==> config.mk <==
export PLATFORM = ihp-sg13g2
export DESIGN_NAME = branch_rs
export DESIGN_NICKNAME = d
export VERILOG_FILES = /design/src/rtl/branch_rs.sv
export SDC_FILE = /design/constraint.sdc
export NUM_CORES = 1
export LEC_CHECK = 0
export BUFFER_PORTS_ARGS = -buffer_cell sg13g2_buf_2
export CORE_ASPECT_RATIO = 0.5
export CORE_MARGIN = 20
export CORE_UTILIZATION = 35
export DETAILED_ROUTE_END_ITERATION = 10
export PLACE_DENSITY = 0.66
export SYNTH_ARGS = -nofsm -noshare
export SYNTH_HDL_FRONTEND = slang
export SYNTH_SLANG_ARGS = --single-unit
==> constraint.sdc <==
create_clock -name clk -period 1.31 [get_ports clk]
set_clock_uncertainty 0.05 [all_clocks]
set_input_delay 0 -clock clk [delete_from_list [all_inputs] [get_ports clk]]
set_output_delay 0 -clock clk [all_outputs]
set_load 0.05 [all_outputs]
==> src/rtl/branch_rs.sv <==
`default_nettype none
// ============================================================================
// branch_rs : in-order reservation station for branch/jump uops, with CDB
//             operand capture and oldest-first issue to the branch unit.
// Revision  : 1.0  initial release
// ============================================================================
module branch_rs #(
    parameter int ROB_TAG_W = 4,
    parameter int DEPTH     = 4
) (
    input  logic                   clk,
    input  logic                   rst,
    input  logic                   flush_i,
    input  logic                   disp_valid_i,
    output logic                   disp_ready_o,
    input  logic [31:0]            disp_pc_i,
    input  logic [31:0]            disp_imm_i,
    input  logic                   disp_is_branch_i,
    input  logic                   disp_is_jump_i,
    input  logic                   disp_pred_taken_i,
    input  logic [ROB_TAG_W-1:0]   disp_rob_tag_i,
    input  logic                   disp_rs1_rdy_i,
    input  logic                   disp_rs2_rdy_i,
    input  logic [31:0]            disp_rs1_val_i,
    input  logic [31:0]            disp_rs2_val_i,
    input  logic [ROB_TAG_W-1:0]   disp_rs1_tag_i,
    input  logic [ROB_TAG_W-1:0]   disp_rs2_tag_i,
    input  logic                   cdb_valid_i,
    input  logic [ROB_TAG_W-1:0]   cdb_tag_i,
    input  logic [31:0]            cdb_val_i,
    output logic                   iss_valid_o,
    output logic [31:0]            iss_pc_o,
    output logic [31:0]            iss_imm_o,
    output logic [31:0]            iss_rs1_val_o,
    output logic [31:0]            iss_rs2_val_o,
    output logic                   iss_is_branch_o,
    output logic                   iss_is_jump_o,
    output logic                   iss_pred_taken_o,
    output logic [ROB_TAG_W-1:0]   iss_rob_tag_o,
    output logic [$clog2(DEPTH):0] count_o
);
    localparam int c_ptr_w = $clog2(DEPTH);
    localparam int c_cnt_w = c_ptr_w + 1;

    logic [DEPTH-1:0]     valid_q;
    logic [DEPTH-1:0]     is_br_q;
    logic [DEPTH-1:0]     is_jmp_q;
    logic [DEPTH-1:0]     pred_q;
    logic [DEPTH-1:0]     rs1_rdy_q;
    logic [DEPTH-1:0]     rs2_rdy_q;
    logic [31:0]          pc_q      [DEPTH];
    logic [31:0]          imm_q     [DEPTH];
    logic [31:0]          rs1_val_q [DEPTH];
    logic [31:0]          rs2_val_q [DEPTH];
    logic [ROB_TAG_W-1:0] rob_q     [DEPTH];
    logic [ROB_TAG_W-1:0] rs1_tag_q [DEPTH];
    logic [ROB_TAG_W-1:0] rs2_tag_q [DEPTH];

    logic [c_ptr_w-1:0] head_q, head_d;
    logic [c_ptr_w-1:0] tail_q, tail_d;
    logic [c_cnt_w-1:0] count_q, count_d;

    logic w_disp;
    logic w_iss;
    logic w_rs1_cap;
    logic w_rs2_cap;

    assign disp_ready_o = (count_q < c_cnt_w'(DEPTH));
    assign count_o      = count_q;

    assign w_disp = disp_valid_i && disp_ready_o && !flush_i;
    // Eligibility uses stored rdy bits only, so a same-cycle wakeup issues next cycle.
    assign w_iss  = valid_q[head_q] && rs1_rdy_q[head_q] && rs2_rdy_q[head_q] && !flush_i;

    assign w_rs1_cap = !disp_rs1_rdy_i && cdb_valid_i && (cdb_tag_i == disp_rs1_tag_i);
    assign w_rs2_cap = !disp_rs2_rdy_i && cdb_valid_i && (cdb_tag_i == disp_rs2_tag_i);

    always_comb begin
        head_d  = head_q;
        tail_d  = tail_q;
        count_d = count_q;
        if (w_iss) begin
            head_d = head_q + c_ptr_w'(1);
        end
        if (w_disp) begin
            tail_d = tail_q + c_ptr_w'(1);
        end
        case ({w_disp, w_iss})
            2'b10:   count_d = count_q + c_cnt_w'(1);
            2'b01:   count_d = count_q - c_cnt_w'(1);
            default: count_d = count_q;
        endcase
        if (flush_i) begin
            head_d  = '0;
            tail_d  = '0;
            count_d = '0;
        end
    end

    always_ff @(posedge clk) begin
        if (rst) begin
            valid_q          <= '0;
            head_q           <= '0;
            tail_q           <= '0;
            count_q          <= '0;
            iss_valid_o      <= 1'b0;
            iss_pc_o         <= '0;
            iss_imm_o        <= '0;
            iss_rs1_val_o    <= '0;
            iss_rs2_val_o    <= '0;
            iss_is_branch_o  <= 1'b0;
            iss_is_jump_o    <= 1'b0;
            iss_pred_taken_o <= 1'b0;
            iss_rob_tag_o    <= '0;
        end else begin
            head_q      <= head_d;
            tail_q      <= tail_d;
            count_q     <= count_d;
            iss_valid_o <= w_iss;
            if (w_iss) begin
                iss_pc_o         <= pc_q[head_q];
                iss_imm_o        <= imm_q[head_q];
                iss_rs1_val_o    <= rs1_val_q[head_q];
                iss_rs2_val_o    <= rs2_val_q[head_q];
                iss_is_branch_o  <= is_br_q[head_q];
                iss_is_jump_o    <= is_jmp_q[head_q];
                iss_pred_taken_o <= pred_q[head_q];
                iss_rob_tag_o    <= rob_q[head_q];
            end
            if (flush_i) begin
                valid_q <= '0;
            end else begin
                // Tail and head never coincide here: dispatch needs room, issue needs an entry.
                if (w_iss) begin
                    valid_q[head_q] <= 1'b0;
                end
                if (w_disp) begin
                    valid_q[tail_q] <= 1'b1;
                end
            end
        end
    end

    // Payload needs no reset: it is only observed through valid entries.
    always_ff @(posedge clk) begin
        for (int i = 0; i < DEPTH; i++) begin
            if (valid_q[i] && cdb_valid_i) begin
                if (!rs1_rdy_q[i] && (rs1_tag_q[i] == cdb_tag_i)) begin
                    rs1_rdy_q[i] <= 1'b1;
                    rs1_val_q[i] <= cdb_val_i;
                end
                if (!rs2_rdy_q[i] && (rs2_tag_q[i] == cdb_tag_i)) begin
                    rs2_rdy_q[i] <= 1'b1;
                    rs2_val_q[i] <= cdb_val_i;
                end
            end
        end
        if (w_disp) begin
            pc_q[tail_q]      <= disp_pc_i;
            imm_q[tail_q]     <= disp_imm_i;
            is_br_q[tail_q]   <= disp_is_branch_i;
            is_jmp_q[tail_q]  <= disp_is_jump_i;
            pred_q[tail_q]    <= disp_pred_taken_i;
            rob_q[tail_q]     <= disp_rob_tag_i;
            rs1_tag_q[tail_q] <= disp_rs1_tag_i;
            rs2_tag_q[tail_q] <= disp_rs2_tag_i;
            rs1_rdy_q[tail_q] <= disp_rs1_rdy_i || w_rs1_cap;
            rs2_rdy_q[tail_q] <= disp_rs2_rdy_i || w_rs2_cap;
            rs1_val_q[tail_q] <= disp_rs1_rdy_i ? disp_rs1_val_i : cdb_val_i;
            rs2_val_q[tail_q] <= disp_rs2_rdy_i ? disp_rs2_val_i : cdb_val_i;
        end
    end
endmodule
`default_nettype wire

Yosys cells after proc, flatten, opt, wreduce, memory -nomap -nowiden

Memory sizes are Yosys's and may differ from the RTL's. A register that Yosys moved wholly into a read port is not among the register bits.
Cells that the tools add are included.

Register bits after elaboration: 35
RAM bits: 560
Input port bits: 186
Output and inout bits: 140
Word-level logic and storage cells: 154
Memories kept: 7

Add/subtract/negate cells: 4
$lt $le $gt $ge: 5
Eq/ne operators: 12
Muxes and demuxes: 72
Bitwise gates (word level): 3
Reduce and logical (&&, ||, !) cells: 38

Memory list:

| memory          | words | width | rd ports | clocked after memory_dff | write ports | line | text |
|---|---|---|---|---|---|---|---|
| imm_q           | 4     | 32    | 1        | 1                        | 1           | 52   | `logic [31:0] imm_q [DEPTH];` |
| pc_q            | 4     | 32    | 1        | 1                        | 1           | 51   | `logic [31:0] pc_q [DEPTH];` |
| rs1_val_q       | 4     | 32    | 1        | 1                        | 5           | 53   | `logic [31:0] rs1_val_q [DEPTH];` |
| rs2_val_q       | 4     | 32    | 1        | 1                        | 5           | 54   | `logic [31:0] rs2_val_q [DEPTH];` |
| rob_q           | 4     | 4     | 1        | 1                        | 1           | 55   | `logic [ROB_TAG_W-1:0] rob_q [DEPTH];` |
| rs1_tag_q       | 4     | 4     | 4        | 0                        | 1           | 56   | `logic [ROB_TAG_W-1:0] rs1_tag_q [DEPTH];` |
| 1 more memories | --    | --    | --       | --                       | --          | --   |  |

Operators by type and width:

| cell                                                                   | number |
|---|---|
| 32-bit 2-to-1 mux                                                      | 2 |
| 1-bit 2-to-1 mux                                                       | 50 |
| 4-bit equality test                                                    | 10 |
| 4-bit 2-to-1 mux                                                       | 6 |
| 1-bit logical AND                                                      | 23 |
| 4-bit bitwise mux                                                      | 5 |
| 1-bit binary-select mux with 2-bit select                              | 6 |
| 1-bit logical NOT                                                      | 11 |
| 2-bit by 3-bit < comparator with 1-bit output (second input constant)  | 2 |
| 3-bit case mux with 2 select lines                                     | 1 |
| 2-bit by 1-bit adder with 2-bit output (second input constant)         | 2 |
| 4-bit AND                                                              | 1 |
| 1-bit demux with 2-bit select                                          | 2 |
| 2-bit by 1-bit >= comparator with 1-bit output (second input constant) | 2 |
| 4-bit inverter                                                         | 1 |
| 4-bit OR                                                               | 1 |
| 3-bit by 1-bit adder with 3-bit output (second input constant)         | 1 |
| 3-bit < comparator (second input constant)                             | 1 |
| 3-bit by 1-bit subtractor with 3-bit output (second input constant)    | 1 |
| 2-bit by 1-bit equality test with 1-bit output (second input constant) | 1 |
| 2-bit equality test (second input constant)                            | 1 |
| 1-bit logical OR                                                       | 2 |
| 2-bit nonzero test                                                     | 1 |
| 2-bit OR reduction                                                     | 1 |

Longest topological paths before layout

Gate-level depths: netlist of run 1.

Depth in word-level cells: 11
Mapped depth: 10
Mapped depth without buffers: 5

Worst setup path before layout of run 1

OpenSTA, ideal clock, no wires.

Path type: register to register
From: register count_q[2] (netlist: count_o[2])
To: memory rs1_val_q[0][10]
Library setup time: 0.139 ns
Arrival time: 1.158 ns
Required time: 1.121 ns
Path slack: -0.036 ns
Cell stages (with the launch flop): 8
Path buffers: 4
Period minus slack after synthesis: 1.346 ns
Cells stage by stage: dfrbpq_1 > buf_2 > nor4_2 > buf_8 > mux2_1 > buf_4 > buf_8 > a221oi_1

RTL lines:

| item                     | line | text |
|---|---|---|
| start: declaration       | 61   | `logic [c_cnt_w-1:0] count_q, count_d;` |
| start signal: assignment | 118  | `count_q <= count_d;` |
| end: declaration         | 53   |  |

==> flow_results.org, run 1 <==
** Routing
- Via density per instance :: about 5.9
- The detailed router placed 25800 vias in this run.
- Detailed Route Iter0 Violations :: 1515
- After detailed routing, the total wire length is 146 mm.
- Drt pass-1 iters :: 7
- For this run, design rule violations remaining after detail routing come to 0.
- Routed len/inst :: ~33 um
- The count of nets left with antenna violations once routing finished came out at 0.

** Run status
- Outcome :: complete, but fails checks
- Violations in the final reports :: max-fanout violations, negative setup slack

** Yosys
- Dominant cell by count in the synthesized netlist :: dfrbpq_1
- Synth Cell Area :: approximately 63000 um2
- Of the post-synthesis cell area, the dominant cell type holds 0.561.
- Cell taking the most area after synthesis :: dfrbpq_1
- Portion of the post-synthesis area used by sequential elements :: 0.561
- In the synthesized netlist the dominant register cell turns out to be dfrbpq_1.
- Synthesis produced a netlist whose cell count is 2801.
- Total number of yosys warnings :: 1
- In this run the mean area of a mapped cell was between 20 and 25 um2.
- The number of different library cells used by synthesis comes to 36.
- Synthesis inferred around 730 register bits.
- In the post-synthesis netlist, the biggest area contributors are dfrbpq_1 (56%), mux2_1 (9.3%), mux4_1 (8.2%).
- The commonest cells after synthesis are dfrbpq_1 (727), mux2_1 (327), inv_1 (301), nor2_1 (277), a221oi_1 (257).

** CTS
- Total CTS buffers :: 108
- The tree is rooted in a buf_16.
- CTS Buffer Depth :: 3
- Clock tree from TritonCTS :: done
- In this run the number of H-tree levels came out at 4.
- After clock tree synthesis, the clock-pin slew on the worst setup and hold paths is ~0.030 ns.
- Clk sinks :: between 700 and 800
- Clock insertion delay at the later pin of the skew report :: around 0.35 ns

** Final layout
- Relative to the synthesized area, the layout overhead comes to 35.7%.
- At the end of the flow, the number of nets in the layout was around 4600.
- Once layout is complete, the utilization of the core stands at 0.485.
- In the final layout, the share of cells above drive strength 1 is 0.254.
- Post-layout instance area :: about 86000 um2
- Final non-filler cell total :: ~4400

** Worst setup path
- Worst endpoint required time :: approximately 1.5 ns
- Cell depth of the worst flop-to-flop path :: 7
- Cell-by-cell listing of the critical path :: nor4_2 > buf_8 > mux2_1 > buf_8 > buf_2 > buf_8 > a221oi_1
- Along the worst path, the maximum fanout reaches 7.
- STA puts the critical path data arrival time at 1.53 ns.
- Top cell by count, worst path :: buf_8
- Worst path slowest cell :: dfrbpq_2
- STA classifies the critical path endpoint as a flip-flop.
- The worst setup path is launched from a flip-flop.
- Stages on worst setup path :: 7
- Buf/Inv on CP :: 4
- Slowest Stage Delay on Critical Path :: ~0.2 ns
- The critical path is of the reg -> reg type.
- Family with the most delay on the worst path :: buffers and inverters

** Pwr
- Maximum ir drop on the vdd rail :: around 9900 uV
- The share of total power dissipated in combinational logic is 0.077.
- Net switching component of the power :: 9380 uW
- Power spread over the standard cell area amounts to 656 nW/um2.
- LEAKAGE :: ~6.5 uW
- Cell internal pwr :: ~47000 uW
- Sequential share of power :: 0.583
- Switching portion of total power :: 0.166
- Clock power frac :: 0.340

** Global routing
- GR Overflow Total :: 0
- First-pass GRT wire length :: roughly 210 mm
- The initial antenna violation count was 1.
- Entering global routing, the biggest net connects 17 pins.
- Total routing resource utilization after global routing :: 0.0821
- The number of global-route vias before repair was about 27000.

** Floorplan
- Top-Level Pins :: between 300 and 400
- Initial cell density of the core :: 0.358
- The flow inserted 0 tap cells.
- The die covers between 200000 and 250000 um2.
- Horizontal die dimension :: between 600 and 700 um
- Core ar. :: around 180000 um2
- Vert. Die Dim :: roughly 340 um
- Number of rows created at floorplan :: ~80

** Timing
- Final max-slew violation count :: 0
- For this run, the top clock speed supported by timing is between 0.7 and 0.8 GHz.
- Of the available clock period, the critical path in the final layout requires 1.05.
- Max transition margin :: 0.881
- Summed over all failing endpoints, the final setup total negative slack is -2.33 ns.
- Setup slack of the critical path after layout :: -0.0705 ns
- For the pin with the worst max-slew slack, the measured transition is 0.299 ns.
- Endpoints failing setup :: 118
- The final hold violation count came to 0.
- Max-fanout violation count :: 2
- Final critical path time including I/O delays and setup :: around 1.4 ns
- Setup repair after global routing missed its margin :: true

** Placed design
- Once placement finished, the instance area stood at ~74000 um2.
- Number of placed cells counting well taps :: ~4000
- DP Wirelength :: around 110 mm
- Weighted congestion reported at the end of routability-driven placement :: about 0.45
- In this run the tool buffered the top-level ports with 325 buffer cells.

** Min path
- The min-delay analysis places its worst path in the category in -> reg.
- The worst hold path was traced through 5 stages.

** Job
- Max-cap violations in this run came to 0.
==> placed cells by master (no fill, tap or decap), types with 2 or more instances in the layout <==
cell           synthesis  routed
a21o_1                 2       2
a21oi_1              144      35
a21oi_2                0     109
a221oi_1             257     257
a22oi_1                9       9
buf_1                 43     169
buf_16                21     204
buf_2                 37     368
buf_4                 75      41
buf_8                 64     136
dfrbpq_1             727     703
dfrbpq_2               0      24
dlygate4sd3_1          0     179
inv_1                301     302
mux2_1               327     327
mux4_1               136     136
nand2_1              184      89
nand2_2              108     203
nand2b_1               3       2
nand2b_2               1       2
nand3_1                8       8
nand4_1                3       3
nor2_1               277     265
nor2_2                 1      13
nor3_1                 3       3
nor3_2                 2       2
nor4_1                 2       2
nor4_2                 9       9
o21ai_1                3       3
or2_1                  3       3
tiehi                  1     727
xnor2_1               30      30
xor2_1                14      14
==> power groups by stage <==
stage               Clock, uW  Combinational, uW  Sequential, uW
finish                  19200               4370           32900
global route            20100               4740           33000
CTS                     19300               4120           32900
detailed placement          0               3660           33100
global placement            0               3590           33000
floorplan                   0               2540           32900
==> kinds of logic after synthesis <==
family | after synthesis | synth area share
DFF | 727 | 0.561
and+or+nand+nor | 610 | 0.0797
buffers and inverters | 541 | 0.0920
muxes | 463 | 0.175
AOI/OAI and AO/OA | 415 | 0.0817
xor gates and xnor gates | 44 | 0.0101
other | 1 | 0.000114
==> area by class of cell <==
class / count / area [um2]
timing repair buffer: 984 / 15400
tie: 727 / 5280
antenna: 1 / 5.44
sequential: 727 / 35700
fill: 9529 / 91400
multi-input combinational: 1532 / 23000
clock buffer: 113 / 5130
clock inverter: 1 / 5.44
inverter: 301 / 1640
==> flip-flops by register name, summed over array words and instances, names as in the netlist, 16 cells and up <==
register,count
imm_q,128
pc_q,128
rs1_val_q,128
rs2_val_q,128
iss_imm_o,32
iss_pc_o,32
iss_rs1_val_o,32
iss_rs2_val_o,32
rob_q,16
rs1_tag_q,16
rs2_tag_q,16
==> per-stage QoR <==
| step | power, uW | hold WS [ns] | setup WS, ns |
|---|---|---|---|
| after CTS | 56400 | -0.0624 | -0.0521 |
| final | 56500 | 0.0779 | -0.0705 |
| after detailed placement | 36800 | 0.165 | -0.158 |
| after floorplan | 35400 | 0.0689 | 0.0309 |
| after global routing | 57900 | 0.0300 | -0.163 |
| after global placement | 36600 | 0.161 | -0.115 |
==> routing by layer <==
| metal | track usage | routed length (um) | up-vias |
|---|---|---|---|
| Metal5 | 0 | 94 | - |
| Metal4 | 0.00192 | 4930 | 16 |
| Metal3 | 0.115 | 54600 | 661 |
| Metal2 | 0.223 | 86000 | 12100 |
| Metal1 | - | - | 13000 |
==> what timing repair did <==
item,CTS,global route
endpoints found under the hold margin,584,7
setup buffers,20,56
setup endpoints to repair,451,586
gates resized for setup,92,412
gates cloned,0,0
pin swaps,90,170
hold buffers,178,1
==> worst reg2reg max path: stages (launching register included) <==
cell and delay (ns):
dfrbpq_2 0.20, nor4_2 0.20, buf_8 0.14, mux2_1 0.18
buf_8 0.13, buf_2 0.11, buf_8 0.07, a221oi_1 0.15
==> worst paths after layout <==
kind / from / slack [ns] / endpoint
worst max-delay path: tail_q[0] / -0.07 / rs2_val_q[0][21]
worst min-delay path: disp_rs1_rdy_i / 0.08 / rs1_val_q[1][31]
worst max register to register: tail_q[0] / -0.07 / rs2_val_q[0][21]
worst min register to register: iss_pc_o[24] / 0.24 / iss_pc_o[24]
Note: power is estimated with default switching activity, not from simulation.
==> inputs of run 2 (changes only) <==
Settings changed: SKIP_LAST_GASP set to 1.
==> flow_results.org, run 2 (synthesis results as in run 1) <==
** Final layout
- Area added between synthesis and finish :: 35.7% (about the same)
- Commonest cells after routing, fill and taps aside: tiehi (727), dfrbpq_1 (704), buf_2 (368) (was tiehi (727), dfrbpq_1 (703), buf_2 (368)).
- Final non-filler cell total :: 4386 (unchanged)
- The footprint of the flip-flops and latches is 35700 um2 (about the same).
- Most common cell after layout, fill and taps aside :: tiehi (unchanged)
- The fraction of layout cells with a size suffix above 1 is 0.254 (unchanged).
- The filler cell count is 9521 (was 9529).
- Final Util :: 0.485 (about the same)
- Number of nets in the layout :: 4567 (unchanged)
- Area taken by multi-input logic gates :: 23000 um2 (unchanged)

** CTS
- Clock tree from TritonCTS :: done (unchanged)
- The largest buffer count on any clock path came to 3 (unchanged).
- The clock sink count was 727 (unchanged).
- Root Buffer Master :: buf_16 (unchanged)
- The clock transition time at the flip-flop clock pins of the worst setup and hold paths is 0.02 ns (was 0.03 ns).
- The number of buffers created by CTS was 108 (unchanged).
- Clock insertion delay at the later pin of the skew report :: 0.35 ns (about the same)
- CTS H-tree lvls :: 4 (unchanged)

** Worst setup path
- Worst R2R End :: rs1_val_q[3][12] (was rs2_val_q[0][21])
- Worst endpoint required time :: 1.45 ns (was 1.46 ns)
- The endpoint type of the worst setup path was a flip-flop (unchanged).
- Launch point of the worst reg-to-reg path :: rs1_tag_q[3][1] (was tail_q[0])
- CP max FO :: 8 (was 7)
- CP Data Arrival Time :: 1.52 ns (was 1.53 ns)
- Startpoint of the most critical setup path :: rs1_tag_q[3][1] (was tail_q[0])
- The depth of the worst register-to-register path came to 8 (was 7).
- Start-to-end type of the worst setup path :: reg -> reg (unchanged)
- The register-to-register setup slack was -0.08 ns (was -0.07 ns).
- The critical path launch point type is a flip-flop (unchanged).
- The critical path endpoint is rs1_val_q[3][12] (was rs2_val_q[0][21]).

** Pwr
- The net switching power is 9380 uW (about the same).
- Cell internal pwr :: 47100 uW (about the same)
- The power density of the placed cells came to 656 nW/um2 (about the same).
- Sequential share of power :: 0.583 (about the same)
- The combinational fraction of design power is 0.078 (was 0.077).
- Maximum ir drop on the vdd rail :: 9780 uV (was 9850 uV)
- The switching portion of total power is 0.166 (about the same).
- Clock power frac :: 0.340 (about the same)
- LEAKAGE :: 6.49 uW (about the same)

** Routing
- Routed len/inst :: 33.3 um (was 33.2 um)
- The iteration-0 DRC count of the detailed router is 1537 (was 1515).
- The total number of vias is 25900 (was 25800).
- The DRC violations left was 0 (unchanged).
- Via density per instance :: 5.90 (was 5.89)
- The final wirelength came to 146 mm (about the same).
- The number of antenna-violating nets in the routed design was 0 (unchanged).
- Drt pass-1 iters :: 5 (was 7)

** Placed design
- The last weighted congestion value of the routability-driven placer is 0.454 (unchanged).
- The final HPWL from detailed placement was 108 mm (unchanged).
- The count of input and output buffers came to 325 (unchanged).
- Number of placed cells counting well taps :: 4023 (unchanged)

** Timing
- The worst max-slew margin expressed relative to the limit is 0.881 (about the same).
- Final max-slew violation count :: 0 (unchanged)
- Final critical path time including I/O delays and setup :: 1.39 ns (was 1.38 ns)
- Setup repair after global routing missed its margin :: true (unchanged)
- Max-fanout violation count :: 2 (unchanged)
- Summed negative setup slack over all endpoints :: -2.74 ns (was -2.33 ns)
- Final cycle utilization of the critical path :: 1.06 (was 1.05)
- The final hold slack came to 0.0737 ns (was 0.0779 ns).
- Setup slack of the critical path after layout :: -0.0758 ns (was -0.0705 ns)
- The final hold violation count was 0 (unchanged).
- Actual transition at the worst max-transition pin :: 0.297 ns (was 0.299 ns)
- Endpoints failing setup :: 126 (was 118)
- Max Freq :: 0.722 GHz (was 0.724 GHz)

** Floorplan
- Vert. Die Dim :: 341 um (unchanged)
- Core ar. :: 177000 um2 (unchanged)
- The initial standard-cell utilization of the core came to 0.358 (unchanged).
- Inserted tap cell count :: 0 (unchanged)
- Number of rows created at floorplan :: 78 (unchanged)
- Floorplan die area :: 219000 um2 (unchanged)
- The number of primary I/O pins was 326 (unchanged).
- Horizontal die dimension :: 642 um (unchanged)

** Run status
- Violations in the final reports :: max-fanout violations, negative setup slack (unchanged)
- Outcome: complete, but fails checks (unchanged).

** Job
- The max-capacitance violation count came to 0 (unchanged).

** Global routing
- The number of global-route vias before repair was 26700 (about the same).
- Total routing resource utilization after global routing :: 0.0822 (was 0.0821)
- The maximum number of pins on one net before global-route repair is 17 (unchanged).
- The final global-route overflow total came to 0 (unchanged).
- The first-pass GRT wire length is 211 mm (about the same).
- Number of antenna violations at the first check in global routing :: 1 (unchanged)

** Min path
- Path class of the lowest-slack min-delay path :: in -> reg (unchanged)
-- run 2: cell types whose count changed in the layout (fill, tap and decap cells not counted) --
cell      change
dfrbpq_2      -1
buf_4         -1
dfrbpq_1      +1
buf_1         -1
buf_8         +2
-- run 2: per-layer routing --
| layer | vias to the layer above | routed length, um | GRT usage |
|---|---|---|---|
| Metal5 | - | 20 | 0 |
| Metal4 | 6 | 4740 | 0.00195 |
| Metal1 | 13000 | - | - |
| Metal3 | 654 | 54500 | 0.115 |
| Metal2 | 12200 | 86600 | 0.223 |
-- run 2: cell type report --
| class | instances | share of cell area |
|---|---|---|
| Antenna cell | 1 | 0.0000632 |
| Clock buffer | 113 | 0.0595 |
| Clock inverter | 1 | 0.0000632 |
| Inverter | 301 | 0.0190 |
| Multi-Input combinational cell | 1532 | 0.267 |
| Sequential cell | 727 | 0.414 |
| Tie cell | 727 | 0.0613 |
| Timing Repair Buffer | 984 | 0.179 |
-- run 2: worst min-delay path by stage --
stage                             from          endpoint  slack (ns)  cells after the start
finish                  disp_rs1_rdy_i  rs1_val_q[1][31]        0.07                      5
global route            disp_rs1_rdy_i   rs1_val_q[0][6]        0.03                      5
CTS                      cdb_val_i[12]  rs1_val_q[1][12]       -0.06                      3
detailed placement  disp_rs1_val_i[24]  rs1_val_q[1][24]        0.17                      3
global placement    disp_rs1_val_i[29]  rs1_val_q[2][29]        0.16                      3
floorplan            disp_rs1_val_i[0]   rs1_val_q[0][0]        0.07                      2
-- run 2: power by group through the flow --
stage / Combinational, uW / Sequential, uW / Clock [uW]
2_1_floorplan: 2540 / 32900 / 0
3_3_place_gp: 3590 / 33000 / 0
3_5_place_dp: 3660 / 33100 / 0
4_1_cts: 4120 / 32900 / 19300
5_1_grt: 4740 / 33000 / 20100
6_report: 4380 / 32900 / 19200
-- run 2: what timing repair did --
action	in CTS	in global routing
setup buffers	20	57
pin swaps	84	183
hold buffers	178	1
endpoints found under the hold margin	584	7
resized for setup	87	419
endpoints found under the setup margin	451	591
-- run 2: critical path: stages, from the launching register on --
cell and delay [ns]:
dfrbpq_1 0.19, xnor2_1 0.10, nand3_1 0.12, buf_4 0.11, nor4_2 0.16, nor2_2 0.09, buf_8 0.12, buf_4 0.10
a221oi_1 0.19
-- run 2: per-stage QoR --
| step | area, um2 | power [uW] | setup slack (ns) |
|---|---|---|---|
| 5_1_grt | 86100 | 57900 | -0.163 |
| 4_1_cts | 82500 | 56400 | -0.0521 |
| 3_5_place_dp | 73500 | 36800 | -0.158 |
| 2_1_floorplan | 68700 | 35400 | 0.0309 |
| 6_report | 86100 | 56500 | -0.0758 |
| 3_3_place_gp | 73500 | 36600 | -0.115 |
==> inputs of run 3 (changes only) <==
Settings changed: CELL_PAD_IN_SITES_DETAIL_PLACEMENT set to 0, CELL_PAD_IN_SITES_GLOBAL_PLACEMENT set to 1, CTS_CLUSTER_SIZE set to 7, PLACE_DENSITY 0.66 to 0.71.
Clock period 1.31 ns to 1.65 ns, I/O delays scaled along.
==> flow_results.org, run 3 (synthesis results as in run 1) <==
** Global routing
- Number of global-route vias before repair :: 26600 (was 26700)
- Total routing resource utilization after global routing :: 0.0828 (was 0.0822)
- First-pass GRT wire length :: 211 mm (about the same)
- GR Overflow Total :: 0 (unchanged)
- Maximum number of pins on one net before global-route repair :: 17 (unchanged)
- The initial antenna violation count came to 0 (was 1).

** Routing
- Detailed-route wire length :: 143 mm (was 146 mm)
- Drt pass-1 iters :: 5 (unchanged)
- DRC violation count after routing :: 0 (unchanged)
- Antenna violation net count after detailed routing :: 0 (unchanged)
- The iteration-0 DRC count of the detailed router is 1441 (was 1537).
- Routed len/inst :: 33.3 um (about the same)
- The detailed-route vias per instance came to 5.80 (was 5.90).
- The total number of vias was 25000 (was 25900).

** Placed design
- Number of port buffers :: 325 (unchanged)
- The last weighted congestion value of the routability-driven placer is 0.467 (was 0.454).
- Number of placed cells counting well taps :: 3982 (was 4023)
- The final HPWL from detailed placement was 110 mm (was 108 mm).
- Placement Cell Area :: 71100 um2 (was 73500 um2)

** Final layout
- Post-layout instance area :: 80200 um2 (was 86100 um2)
- Commonest cells after routing, fill and taps aside :: dfrbpq_1 (727), tiehi (727), buf_2 (429) (was tiehi (727), dfrbpq_1 (704), buf_2 (368))
- The fraction of layout cells with a size suffix above 1 was 0.176 (was 0.254).
- The filler cell count came to 10100 (was 9521).
- Number of nets in the layout :: 4485 (was 4567)
- Antenna fix cells :: 0 (was 1)
- The area growth from synthesis to final layout was 26.3% (was 35.7%).
- The utilization after layout is 0.452 (was 0.485).
- Final non-filler cell total :: 4306 (was 4386)

** Timing
- The final hold slack came to 0.119 ns (was 0.0737 ns).
- The worst path setup slack after routing was -0.000980 ns (was -0.0758 ns).
- The slew at the pin closest to its max-slew limit was 0.458 ns (was 0.297 ns).
- The peak clock frequency supported by timing is 0.606 GHz (was 0.722 GHz).
- Setup repair after global routing missed its margin :: true (unchanged)
- The post-layout minimum cycle time is 1.65 ns (was 1.39 ns).
- The final hold violation count is 0 (unchanged).
- Final max-slew violation count :: 0 (unchanged)
- The worst max-slew margin expressed relative to the limit came to 0.817 (was 0.881).
- Endpoints failing setup :: 1 (was 126)
- Final cycle utilization of the critical path :: 1.00 (was 1.06)
- Max-fanout violation count :: 1 (was 2)

** Pwr
- Maximum ir drop on the vdd rail :: 82200 uV (was 9780 uV)
- The static leakage came to 6.64 uW (was 6.49 uW).
- Sequential share of power :: 0.565 (was 0.583)
- The internal portion of total power is 38600 uW (was 47100 uW).
- Power per Cell Area :: 577 nW/um2 (was 656 nW/um2)
- The clock network power share was 0.368 (was 0.340).
- The combinational fraction of design power was 0.067 (was 0.078).
- Net switching component of the power :: 7680 uW (was 9380 uW)
- The overall power after layout was 46300 uW (was 56500 uW).
- The switching portion of total power came to 0.166 (about the same).

** Floorplan
- Horizontal die dimension :: 642 um (unchanged)
- The placeable core region came to 177000 um2 (unchanged).
- The number of tap instances came to 0 (unchanged).
- The die span in y was 341 um (unchanged).
- Floorplan die area :: 219000 um2 (unchanged)
- Initial cell density of the core :: 0.358 (unchanged)
- The number of primary I/O pins came to 326 (unchanged).
- Number of rows created at floorplan :: 78 (unchanged)

** Worst setup path
- Cell-by-cell listing of the critical path :: xnor2_1 > nand3_1 > nor4_2 > nor2_2 > buf_2 > a221oi_1 > dlygate4sd3_1 (was xnor2_1 > nand3_1 > buf_4 > nor4_2 > nor2_2 > buf_8 > buf_4 > a221oi_1)
- The endpoint type of the worst setup path is a flip-flop (unchanged).
- Worst endpoint required time :: 1.85 ns (was 1.45 ns)
- Launching element type of the critical path :: flip-flop (unchanged)
- Start-to-end type of the worst setup path :: reg -> reg (unchanged)
- The arrival time of data at the critical path endpoint was 1.85 ns (was 1.52 ns).
- CP max FO :: 5 (was 8)
- The delay of the slowest critical-path stage came to 0.41 ns (was 0.19 ns).
- Worst path slowest cell :: dlygate4sd3_1 (was dfrbpq_1)

** CTS
- Total CTS buffers :: 121 (was 108)
- CTS Buffer Depth :: 3 (unchanged)
- The clock tree root driver cell is buf_16 (unchanged).
- The clock network latency to the later pin of the worst-skew pair is 0.37 ns (was 0.35 ns).
- The clock transition time at the flip-flop clock pins of the worst setup and hold paths is 0.03 ns (was 0.02 ns).
- The clock sink count was 727 (unchanged).
- The clock tree from TritonCTS is done (unchanged).
- CTS H-tree lvls :: 4 (unchanged)

** Job
- Max-cap violations :: 0 (unchanged)

** Run status
- Violations in the final reports: max-fanout violations, negative setup slack (unchanged).
- Outcome: complete, but fails checks (unchanged).

** Min path
- Path class of the lowest-slack min-delay path :: in -> reg (unchanged)
## run 3: cell types whose count changed in the layout (fill, tap and decap cells not counted), sizes merged
cell and change:
buf -86, dlygate4sd3 +7, antennanp -1
## run 3: path summary, 6_finish.rpt
path         slack [ns]  cells past startpoint         endpoint             from
max reg2reg      -0.001                      7  rs2_val_q[1][4]  rs2_tag_q[1][3]
min                0.12                      6     rs2_rdy_q[3]     disp_valid_i
max              -0.001                      7  rs2_val_q[1][4]  rs2_tag_q[1][3]
min reg2reg        0.24                      2      iss_pc_o[2]      iss_pc_o[2]
## run 3: power by group through the flow
| stage | sequential (uW) | combinational [uW] | clock [uW] |
|---|---|---|---|
| after floorplan | 26100 | 2020 | 0 |
| after global placement | 26200 | 2730 | 0 |
| after detailed placement | 26300 | 2770 | 0 |
| after CTS | 26100 | 3110 | 17200 |
| after global routing | 26200 | 3410 | 17800 |
| final | 26100 | 3120 | 17000 |
## run 3: layout make-up
class,count,area [um2],area share
flip-flops and latches,727,35600,0.444
multi-input cells,1532,22000,0.275
repair buffers,889,9770,0.122
clock buffers,129,5850,0.0730
tie cells,727,5280,0.0658
inverters,301,1640,0.0204
clock inverters,1,5.44,0.0000679
## run 3: through the flow
stage | setup TNS (ns) | setup slack (ns)
6_report | -0.000980 | -0.000980
5_1_grt | -0.461 | -0.139
4_1_cts | -0.0232 | -0.00823
3_5_place_dp | -0.692 | -0.0523
3_3_place_gp | -0.000515 | -0.000515
2_1_floorplan | 0 | 0.304
## run 3: repair_timing
| action | CTS | global route |
|---|---|---|
| cloned | 0 | 0 |
| endpoints found under the hold margin | 606 | 5 |
| setup endpoints to repair | 56 | 161 |
| gates resized for setup | 2 | 18 |
| pin swaps | 0 | 7 |
| hold buffers | 184 | 2 |
| setup buffers | 0 | 8 |
## run 3: worst max-delay path, delay by kind of cell (launching register included)
kind	cells	cell delay [ns]
and+or+nand+nor	3	0.49
xor gates and xnor gates	1	0.10
DFF	1	0.19
buffers and inverters	2	0.54
AOI/OAI and AO/OA	1	0.17
## run 3: routing by layer
metal / up-vias / routed length (um) / GRT usage
Metal2: 11600 / 82100 / 0.216
Metal5: - / 3 / 0
Metal3: 492 / 57100 / 0.123
Metal4: 2 / 4060 / 0.00203
Metal1: 12900 / - / -
